### src/rtl/core_lsu.sv
// core_lsu: load/store unit behind core_alu. Runs one data-memory
// transaction at a time over a req/ack bus. Loads return extracted and
// extended data to writeback. Misaligned, illegal and timed-out accesses
// raise a one-cycle exception pulse.
module core_lsu #(
  parameter int TIMEOUT = 16
) (
  input  logic        clk,
  input  logic        rst,
  input  logic        in_valid,
  output logic        in_ready,
  input  logic        i_lb,
  input  logic        i_lh,
  input  logic        i_lw,
  input  logic        i_lbu,
  input  logic        i_lhu,
  input  logic        i_sb,
  input  logic        i_sh,
  input  logic        i_sw,
  input  logic [31:0] addr,
  input  logic [31:0] wdata,
  input  logic [4:0]  rd,
  output logic        mem_req,
  output logic        mem_we,
  output logic [31:0] mem_addr,
  output logic [3:0]  mem_be,
  output logic [31:0] mem_wdata,
  input  logic [31:0] mem_rdata,
  input  logic        mem_ack,
  output logic        wb_valid,
  output logic [4:0]  wb_rd,
  output logic [31:0] wb_data,
  output logic        exc_valid,
  output logic [1:0]  exc_code,
  output logic [31:0] exc_addr
);

  typedef enum logic [1:0] {IDLE = 2'b00, ACCESS = 2'b01, DONE = 2'b10} state_t;

  localparam logic [7:0] CNT_LAST = 8'(TIMEOUT - 1);

  state_t      state_r, state_s;
  logic [7:0]  op_s;          // {lb, lh, lw, lbu, lhu, sb, sh, sw}
  logic [4:0]  ld_r;          // latched load flags {lb, lh, lw, lbu, lhu}
  logic [31:0] addr_r;
  logic [4:0]  rd_r;
  logic [7:0]  cnt_r;
  logic        accept_s, onehot_s, misaligned_s, is_store_s;
  logic        exc_s, load_done_s;
  logic [1:0]  exc_code_s;
  logic [3:0]  be_s;
  logic [31:0] wdata_s;

  function automatic logic is_onehot(input logic [7:0] v);
    return (v != 8'd0) && ((v & (v - 8'd1)) == 8'd0);
  endfunction

  // Select the byte/halfword lane and extend it according to the load type.
  function automatic logic [31:0] load_extract(input logic [4:0] ld,
                                               input logic [1:0] a,
                                               input logic [31:0] d);
    logic [7:0]  b;
    logic [15:0] h;
    b = d[{a, 3'b000} +: 8];
    h = a[1] ? d[31:16] : d[15:0];
    if (ld[4])      return {{24{b[7]}}, b};
    else if (ld[3]) return {{16{h[15]}}, h};
    else if (ld[1]) return {24'd0, b};
    else if (ld[0]) return {16'd0, h};
    else if (ld[2]) return d;
    else            return 32'd0;
  endfunction

  assign op_s     = {i_lb, i_lh, i_lw, i_lbu, i_lhu, i_sb, i_sh, i_sw};
  assign accept_s = in_valid & in_ready;

  // Decode the incoming request: legality, alignment and store lane formatting.
  always_comb begin
    onehot_s     = is_onehot(op_s);
    misaligned_s = ((op_s[6] | op_s[3] | op_s[1]) & addr[0]) |
                   ((op_s[5] | op_s[0]) & (addr[1:0] != 2'b00));
    is_store_s   = |op_s[2:0];
    if (op_s[2]) begin
      be_s    = 4'b0001 << addr[1:0];
      wdata_s = {4{wdata[7:0]}};
    end else if (op_s[1]) begin
      be_s    = 4'b0011 << addr[1:0];
      wdata_s = {2{wdata[15:0]}};
    end else begin
      be_s    = 4'b1111;
      wdata_s = wdata;
    end
  end

  // Next-state logic and selection of the outcome reported in DONE.
  always_comb begin
    state_s     = state_r;
    exc_s       = 1'b0;
    exc_code_s  = 2'b00;
    load_done_s = 1'b0;
    case (state_r)
      IDLE: begin
        if (accept_s) begin
          if (!onehot_s) begin
            state_s    = DONE;
            exc_s      = 1'b1;
            exc_code_s = 2'b11;
          end else if (misaligned_s) begin
            state_s    = DONE;
            exc_s      = 1'b1;
            exc_code_s = 2'b01;
          end else begin
            state_s = ACCESS;
          end
        end else begin
          state_s = IDLE;
        end
      end
      ACCESS: begin
        // An ack in the final timeout cycle still completes the access.
        if (mem_ack) begin
          state_s     = DONE;
          load_done_s = |ld_r;
        end else if (cnt_r == CNT_LAST) begin
          state_s    = DONE;
          exc_s      = 1'b1;
          exc_code_s = 2'b10;
        end else begin
          state_s = ACCESS;
        end
      end
      DONE:    state_s = IDLE;
      default: state_s = IDLE;
    endcase
  end

  // State register.
  always_ff @(posedge clk or posedge rst) begin
    if (rst) state_r <= IDLE;
    else     state_r <= state_s;
  end

  // Latched request fields and the ack-wait counter.
  always_ff @(posedge clk or posedge rst) begin
    if (rst) begin
      ld_r   <= 5'd0;
      addr_r <= 32'd0;
      rd_r   <= 5'd0;
      cnt_r  <= 8'd0;
    end else begin
      if (accept_s) begin
        ld_r   <= op_s[7:3];
        addr_r <= addr;
        rd_r   <= rd;
      end
      if ((state_r == ACCESS) && (state_s == ACCESS)) cnt_r <= cnt_r + 8'd1;
      else                                             cnt_r <= 8'd0;
    end
  end

  // Handshake and memory-bus outputs; bus fields are loaded once per access.
  always_ff @(posedge clk or posedge rst) begin
    if (rst) begin
      in_ready  <= 1'b1;
      mem_req   <= 1'b0;
      mem_we    <= 1'b0;
      mem_addr  <= 32'd0;
      mem_be    <= 4'd0;
      mem_wdata <= 32'd0;
    end else begin
      in_ready <= (state_s == IDLE);
      mem_req  <= (state_s == ACCESS);
      if ((state_r == IDLE) && (state_s == ACCESS)) begin
        mem_we    <= is_store_s;
        mem_addr  <= {addr[31:2], 2'b00};
        mem_be    <= be_s;
        mem_wdata <= wdata_s;
      end
    end
  end

  // Writeback and exception pulses; their payloads hold until the next pulse.
  always_ff @(posedge clk or posedge rst) begin
    if (rst) begin
      wb_valid  <= 1'b0;
      wb_rd     <= 5'd0;
      wb_data   <= 32'd0;
      exc_valid <= 1'b0;
      exc_code  <= 2'b00;
      exc_addr  <= 32'd0;
    end else begin
      wb_valid  <= load_done_s;
      exc_valid <= exc_s;
      if (load_done_s) begin
        wb_rd   <= rd_r;
        wb_data <= load_extract(ld_r, addr_r[1:0], mem_rdata);
      end
      if (exc_s) begin
        exc_code <= exc_code_s;
        exc_addr <= (state_r == IDLE) ? addr : addr_r;
      end
    end
  end

endmodule

### config.mk
export PLATFORM = ihp-sg13g2
export DESIGN_NAME = core_lsu
export DESIGN_NICKNAME = d
export VERILOG_FILES = /design/src/rtl/core_lsu.sv
export SDC_FILE = /design/constraint.sdc
export NUM_CORES = 1
export LEC_CHECK = 0
export ABC_CLOCK_PERIOD_IN_PS = 4300
export BUFFER_PORTS_ARGS = -buffer_cell sg13g2_buf_4
export CAP_MARGIN = 20
export CORE_MARGIN = 30
export CORE_UTILIZATION = 50
export CTS_BUF_LIST = sg13g2_buf_16
export DETAILED_ROUTE_END_ITERATION = 16
export MAX_ROUTING_LAYER = Metal4
export PLACE_DENSITY_LB_ADDON = 0.08
export SETUP_SLACK_MARGIN = 0.15
export SLEW_MARGIN = 20
export SYNTH_ARGS = -nofsm -noshare
export SYNTH_HDL_FRONTEND = slang
export SYNTH_SLANG_ARGS = --single-unit
### constraint.sdc
create_clock -name clk -period 4.3 [get_ports clk]
set_input_delay 0.645 -clock clk [delete_from_list [all_inputs] [get_ports clk]]
set_output_delay 0.645 -clock clk [all_outputs]
set_load 0.05 [all_outputs]
# Word-level counts from Yosys, hierarchy flattened

Cells that the tools add are included.

Eq/ne operators: 3
Muxes and demuxes: 32
$add $sub $neg: 2
Reduce and logical (&&, ||, !) cells: 10
Bitwise operators: 8
Shifts and indexed selects: 3

Operator list:

| operator            | number |
|---|---|
| $mux 32             | 8 |
| $shiftx 32x6->8     | 1 |
| $mux 2              | 9 |
| $mux 16             | 1 |
| $add 8x1->8 const B | 1 |
| $and 8x8->8         | 1 |
| $eq 8x4->1 const B  | 1 |
| $logic_not 8->1     | 1 |
| $mux 1              | 8 |
| $mux 4              | 2 |
| $mux 8              | 1 |
| $pmux 2 s2          | 2 |
| $reduce_bool 8->1   | 1 |
| $sub 8x1->8 const B | 1 |
| $reduce_or 5->1     | 1 |
| $eq 2x1->1 const B  | 2 |
| $logic_not 2->1     | 2 |
| $or 1x1->1          | 4 |
| $shl 1x2->4 const A | 1 |
| $shl 2x2->4 const A | 1 |
| $and 1x1->1         | 3 |
| $logic_and 1x1->1   | 3 |
| $reduce_or 3->1     | 1 |
| $pmux 1 s2          | 1 |
| $reduce_bool 2->1   | 1 |

Input port bits: 113
Word-level logic and storage cells: 75
Output and inout port bits: 144
Flip-flop bits (word level): 194

# Depth between registers and ports, before layout

Gate-level depths: netlist of the first run.

Word-level depth: 11
Gate-level depth with buffers: 11
Gate-level depth less buffers: 5

# Worst setup path before layout of the first run

No wires, ideal clock.

Path kind: input-to-reg
Start: input i_sh
End: register mem_addr[10]
Cell stages on the path: 11
Library setup time: 0.121 ns
Slack: 2.497 ns
Data arrival time: 1.683 ns
Buffers on the path: 6
Path through: buf_4 nor2_1 buf_4 nand4_1 nand4_1 buf_4 o21ai_1 buf_4 buf_16 buf_8 mux2_1

Longest elaborated chain between the ends: 9
Elaborated cells on any way between the ends: 14

RTL lines:

| item                                          | RTL line | source |
|---|---|---|
| start, declared                               | 18       | `input logic i_sh,` |
| $sub 8x1->8 or $or 1x1->1 (tied branches)     | 55, 80   |  |
| $and 8x8->8 or $and 1x1->1 (tied branches)    | 55, 80   |  |
| $logic_not 8->1 or $or 1x1->1 (tied branches) | 55, 80   |  |
| $logic_and 1x1->1 or $mux 2 (tied branches)   | 55, 108  |  |
| $mux 2 (*)                                    | 104      | `if (!onehot_s) begin` |
| $mux 2 (*)                                    | 103      | `if (accept_s) begin` |
| $pmux 2 s2 (*)                                | 101      | `case (state_r)` |
| $eq 2x1->1 (*)                                | 173      | `if ((state_r == IDLE) && (state_s == ACCESS)) begin` |
| $logic_and 1x1->1 (*)                         | 173      |  |
| end signal, assigned                          | 175      | `mem_addr <= {addr[31:2], 2'b00};` |
| end, declared                                 | 25       | `output logic [31:0] mem_addr,` |

Mark *: on every way between the ends. The rest lies on a longest branch, timed or not.
A chain may end at the register's enable or synchronous reset.

# Worst setup path in the final report of the first run

Start: input i_sh
End: register mem_addr[16]

Same word-level chain as after synthesis.

==> impl_results.md, run 1 <==
- Status: finished with violations
- Proportion of layout cells with a drive suffix above 1: 22.6%
- Clock Skews: 0.00508 ns
- DR vias: 8578
- Total gr overflow: 0
- Leak: 956 nW
- Final Critical Period: 2.57 ns
- Crit path to: mem_addr[16]
- Commonest non-fill, non-tap cell in the layout: buf_4
- Power share of the clock group: 35.7%
- Core area: 0.0361 mm2
- Final setup fails: 0
- Grt peak-use layer: Metal2
- Sink Count: 193
- Mapped Area: 0.0183 mm2
- Flop pwr share: 45.0%
- Global routing usage on Metal4: 0%
- Final instance area: 0.0243 mm2
- Post-synthesis sequential area ratio: 51.5%
- WL final: 44900 um
- Net Sw Frac: 23.3%
- Fmax: 390 MHz
- RR Endpoint: exc_addr[7]
- Failing checks: fanout limit
- Die area: 0.0633 mm2
- Vias in the first global route: 9093
- NetSw: 1.50 mW
- RSZ-0062 raised after global routing: false
- Worst path required time: 4.47 ns
- Clk Tree Root Cell: buf_16
- IR Drop Worst-Case VDD: 3.61 mV
- Total GRT Usage: 12.8%
- Setup Fix Bufs, Post-CTS: 0
- Placer's final routability congestion estimate: 0.716
- Initial Util: 50.8%
- Detail Placement HPWL: 35700 um
- R2R depth: 10
- Setup crit end kind: flip-flop
- First-pass GRT wire length: 66500 um
- Top-Level Pins: 257
- Iter 0 DRT Violations: 541
- Actual slew at the worst max-slew pin: 0.484 ns
- Die X: 252 um
- Row cnt: 50
- Tap cell count: 0
- Yosys cell types: 31
- Endpoints failing hold: 0
- Critical path peak fanout: 8
- Reg-to-reg slack, setup: 2.30 ns
- Post-Place Setup Slack: 1.45 ns
- Worst reg2reg path startpoint: state_r[0]
- Area grow syn2layout: 32.3%
- Port buffer count: 254
- Avg Vias per Cell: 6.30
- Origin of the worst setup path: i_sh
- NumNets Final: 1476
- Antenna-violating nets left: 0
- Clk slew on worst S/H paths: 0.02 ns
- Tot Pwr: 6.43 mW
- H-tree Lvls: 5
- Rel. slew slack: 80.7%
- Pins over their slew limit: 0
- Max-fanout violation count: 1
- Setup TNS: 0 ns
- CP arrival: 2.74 ns
- Antenna cell count: 0
- Metal3 usage: 14.9%
- Resized Gates After CTS: 0
- Flops & latches, synth: 193
- Fillers: 1667
- Post-CTS Hold Buffers: 0
- WHS: 0.289 ns
- Power per Cell Area: 265 mW/mm2
- Yosys warns: 1
- Largest net degree at the start of global routing: 17
- Crit start category: primary input
- CTS Buf Count: 49
- Die H: 252 um
- Synthesized instance count: 1029
- WL/cell: 33.0 um
- Max-cap check violation count: 0
- Most frequent cells in the layout: buf_4 (254), dfrbpq_1 (193), mux2_1 (150)
- Clock Latency Late Sink: 0.29 ns
- Number of remaining DRC errors: 0
- Int Pwr: 4.93 mW
- DRT Pass-1 Iters: 4
- CTS tree: built
- Clock buffer depth: 3
- Initial antenna violation count: 0
- Logic gate share of total power: 19.2%
- GR Layer Usage Metal2: 22.8%
- Final worst slack: 1.73 ns
- Tcrit/Tclk final: 59.7%
- Cell area after placement: 0.0220 mm2
- CP Class: in -> reg
- Syn avg cell area: 17.8 um2
- HP Class: reg -> reg
[critical path: stages]
cell	delay [ns]
buf_4	0.08
nor2_1	0.09
buf_1	0.21
nand4_1	0.12
nand4_1	0.31
o21ai_1	0.49
buf_2	0.31
buf_1	0.26
mux2_1	0.22
[cell usage after synthesis]
library cell / instances / area [um2]
dfrbpq_1: 193 / 9450
mux2_1: 150 / 2720
inv_1: 88 / 479
nand3_1: 74 / 671
o21ai_1: 71 / 644
buf_1: 65 / 472
a22oi_1: 64 / 694
nand2_1: 50 / 363
nand4_1: 46 / 501
nor2b_1: 37 / 336
nor3_1: 37 / 336
nor2_1: 36 / 261
buf_2: 20 / 181
nand2b_1: 18 / 163
a21oi_1: 16 / 145
buf_4: 11 / 160
a221oi_1: 10 / 145
or2_1: 10 / 90.7
a21o_1: 8 / 102
xor2_1: 5 / 72.6
and2_1: 4 / 36.3
and4_1: 4 / 58.1
nor4_1: 3 / 32.7
buf_16: 2 / 90.7
a21oi_2: 1 / 14.5
buf_8: 1 / 23.6
mux4_1: 1 / 38.1
nand3b_1: 1 / 12.7
nor4_2: 1 / 21.8
tielo: 1 / 7.26
xnor2_1: 1 / 14.5
[metrics by stage]
step | instances | util, %
after floorplan | 1030 | -
after global routing | 1362 | 67.2
final | 1362 | 67.2
after CTS | 1362 | 67.2
after detailed placement | 1312 | 61.0
after global placement | 1312 | 61.0
[cells by family after synthesis]
family                    synth area share [%]
and+or+nand+nor                           15.7
DFF                                       51.5
buffers and inverters                     7.67
AOI/OAI and AO/OA                         9.51
muxes                                     15.0
xor gates and xnor gates                 0.475
other                                   0.0396
[power by group through the flow]
stage                     Combinational [mW]  Clock (mW)  Sequential (mW)
final                                   1.24        2.30             2.90
after global routing                    1.32        2.39             2.92
after CTS                               1.25        2.31             2.90
after detailed placement                1.24           0             2.91
after global placement                  1.23           0             2.91
after floorplan                        0.434           0             3.25
[sequential cells by signal (all words and copies together) (netlist names), 4 cells and up]
name / count
cnt_r: 8
ld_r: 5
mem_be: 4
mem_wdata: 32
mem_addr: 30
exc_addr: 32
addr_r: 32
wb_rd: 5
wb_data: 32
rd_r: 5
[cell type report]
class	count	area (um2)	share of cell area, %
Sequential cell	193	9450	39.0
Multi-Input combinational cell	648	7480	30.8
Timing Repair Buffer	381	4610	19.0
Clock buffer	49	2220	9.16
Inverter	88	479	1.97
Tie cell	2	14.5	0.0598
Clock inverter	1	5.44	0.0224
[per-layer routing]
| metal | share of wire (%) | routed length, um | up-vias |
|---|---|---|---|
| Metal1 | - | - | 4428 |
| Metal2 | 52 | 23400 | 3980 |
| Metal4 | 2.1 | 939 | 0 |
| Metal5 | 0 | 0 | - |
| Metal3 | 46 | 20600 | 170 |
[worst min path at each step]
stage                     start     endpoint  slack (ns)  depth (start not counted)
global placement     wb_data[7]   wb_data[7]        0.28                          2
global route        wb_data[23]  wb_data[23]        0.31                          2
CTS                  wb_data[7]   wb_data[7]        0.30                          2
floorplan            state_r[1]     in_ready        0.25                          1
detailed placement   wb_data[7]   wb_data[7]        0.29                          2
finish               wb_data[7]   wb_data[7]        0.29                          2
(Power assumes the default switching activity.)
==> run 2, diff against run 1 <==
--- a/config.mk
+++ b/config.mk
@@ -5,11 +5,11 @@
 export SDC_FILE = /design/constraint.sdc
 export NUM_CORES = 1
 export LEC_CHECK = 0
-export ABC_CLOCK_PERIOD_IN_PS = 4300
+export ABC_CLOCK_PERIOD_IN_PS = 2440
 export BUFFER_PORTS_ARGS = -buffer_cell sg13g2_buf_4
 export CAP_MARGIN = 20
 export CORE_MARGIN = 30
-export CORE_UTILIZATION = 50
+export CORE_UTILIZATION = 55
 export CTS_BUF_LIST = sg13g2_buf_16
 export DETAILED_ROUTE_END_ITERATION = 16
 export MAX_ROUTING_LAYER = Metal4
==> constraint.sdc (replaced) <==
create_clock -name clk -period 2.44 [get_ports clk]
set_input_delay 0.366 -clock clk [delete_from_list [all_inputs] [get_ports clk]]
set_output_delay 0.366 -clock clk [all_outputs]
set_load 0.05 [all_outputs]
==> run 2 against run 1 <==
  * The run still ends with fanout limit unresolved
  * Final cell count increased by 0.37%
  * Cell area increased by 0.22%
  * Sequential power increased by 76%
  * Core utilization increased by 6.5 points
  * Combinational power increased by 76%
  * Via count increased by 2.1%
  * Clock-buffer cell count unchanged
  * Clock power increased by 76%
  * Highest routed layer unchanged
==> impl_results.md, run 2 (synthesis gave the netlist of run 1 again) <==
- Status: finished with violations
- Failing checks: fanout limit
- Reg-to-reg slack, setup: 0.70 ns
- Final setup fails: 0
- Row cnt: 48
- Largest net degree at the start of global routing: 17
- DR vias: 8757
- Worst reg2reg path startpoint: state_r[0]
- Clock buffer depth: 3
- NetSw: 2.65 mW
- Total GRT Usage: 13.8%
- Initial antenna violation count: 0
- Detail Placement HPWL: 35500 um
- Power per Cell Area: 466 mW/mm2
- Die H: 243 um
- Crit path to: exc_addr[18]
- Leak: 757 nW
- Vias in the first global route: 9168
- CTS tree: built
- Initial Util: 55.6%
- Tap cell count: 0
- Actual slew at the worst max-slew pin: 0.404 ns
- Setup TNS: 0 ns
- Power share of the clock group: 35.7%
- Proportion of layout cells with a drive suffix above 1: 23.0%
- RR Endpoint: exc_addr[18]
- Antenna cell count: 0
- Placer's final routability congestion estimate: 0.691
- CP Class: reg -> reg
- WL final: 44900 um
- Commonest non-fill, non-tap cell in the layout: buf_4
- Net Sw Frac: 23.3%
- Routed Metal4 length: 1100 um
- Antenna-violating nets left: 0
- Core area: 0.0330 mm2
- Endpoints failing hold: 0
- CTS Buf Count: 49
- Die X: 243 um
- IR Drop Worst-Case VDD: 7.07 mV
- Tcrit/Tclk final: 71.1%
- Setup crit end kind: flip-flop
- Critical path peak fanout: 8
- H-tree Lvls: 5
- Logic gate share of total power: 19.3%
- Worst path required time: 2.59 ns
- Pins over their slew limit: 0
- Flop pwr share: 45.1%
- Wire length on Metal3: 20400 um
- Clk Tree Root Cell: buf_16
- Area grow syn2layout: 32.6%
- Post-CTS Hold Buffers: 0
- Avg Vias per Cell: 6.41
- Rel. slew slack: 83.9%
- NumNets Final: 1481
- CP arrival: 1.88 ns
- Fmax: 576 MHz
- WL/cell: 32.9 um
- RSZ-0062 raised after global routing: false
- Most frequent cells in the layout: buf_4 (255), dfrbpq_1 (193), mux2_1 (150)
- WHS: 0.254 ns
- Max-cap check violation count: 0
- Clock Latency Late Sink: 0.29 ns
- HP Class: in -> reg
- Total gr overflow: 0
- Crit start category: flip-flop
- Iter 0 DRT Violations: 451
- Number of remaining DRC errors: 0
- Setup Fix Bufs, Post-CTS: 0
- First-pass GRT wire length: 67300 um
- Int Pwr: 8.69 mW
- Die area: 0.0589 mm2
- Origin of the worst setup path: state_r[0]
- Sink Count: 193
- R2R depth: 7
- Final Critical Period: 1.74 ns
- Max-fanout violation count: 1
- Metal2 WL: 23500 um
- Top-Level Pins: 257
- Clk slew on worst S/H paths: 0.02 ns
- Port buffer count: 254
- Resized Gates After CTS: 0
- Clock Skews: 0.0101 ns
- DRT Pass-1 Iters: 5
==> run 2: changes by cell type in the layout (fill, tap and decap cells not counted), sizes merged <==
cell and delta:
buf +5
==> run 2: how the worst min path moves through the flow <==
| stage | startpoint | end | slack (ns) | depth (start not counted) |
|---|---|---|---|---|
| 4_1_cts | mem_rdata[22] | wb_data[22] | 0.22 | 3 |
| 5_1_grt | addr[14] | mem_addr[14] | 0.22 | 2 |
| 6_report | mem_rdata[22] | wb_data[22] | 0.25 | 3 |
| 3_3_place_gp | state_r[1] | in_ready | 0.27 | 1 |
| 3_5_place_dp | state_r[1] | in_ready | 0.27 | 1 |
| 2_1_floorplan | state_r[1] | in_ready | 0.25 | 1 |
==> run 2: layer usage <==
| layer | GRT usage, % | part of all wire [%] | up-vias |
|---|---|---|---|
| Metal5 | - | 0 | - |
| Metal2 | 24.7 | 52 | 4107 |
| Metal1 | - | - | 4429 |
| Metal4 | 0.0444 | 2.4 | 0 |
| Metal3 | 16.0 | 45 | 221 |
==> run 2: power groups by stage <==
stage	Combinational (mW)	Clock, mW	Sequential (mW)
detailed placement	2.19	0	5.13
global placement	2.17	0	5.12
global route	2.33	4.19	5.16
CTS	2.21	4.07	5.11
floorplan	0.764	0	5.70
finish	2.18	4.05	5.11
==> run 2: area by class of cell <==
class / count / area (um2)
Sequential cell: 193 / 9450
Fill cell: 1437 / 8690
Multi-Input combinational cell: 648 / 7480
Timing Repair Buffer: 386 / 4660
Clock buffer: 49 / 2220
Inverter: 88 / 481
Tie cell: 2 / 14.5
Clock inverter: 1 / 5.44
==> run 2: critical path, stage by stage, from the launching register on <==
cell      delay, ns
dfrbpq_1       0.20
nor2_1         0.28
buf_1          0.29
buf_1          0.28
mux2_1         0.24
nor2b_1        0.09
a22oi_1        0.10
nand4_1        0.12
==> run 2: through the flow <==
stage          power, mW  utilization [%]  std cells  worst slack (ns)  area (um2)
2_1_floorplan       6.46                -       1030             0.203       18400
3_3_place_gp        7.29             66.9       1317             0.601       22100
3_5_place_dp        7.33             66.9       1317             0.521       22100
4_1_cts             11.4             73.7       1367             0.694       24300
5_1_grt             11.7             73.7       1367             0.558       24300
6_report            11.3             73.7       1367             0.705       24300
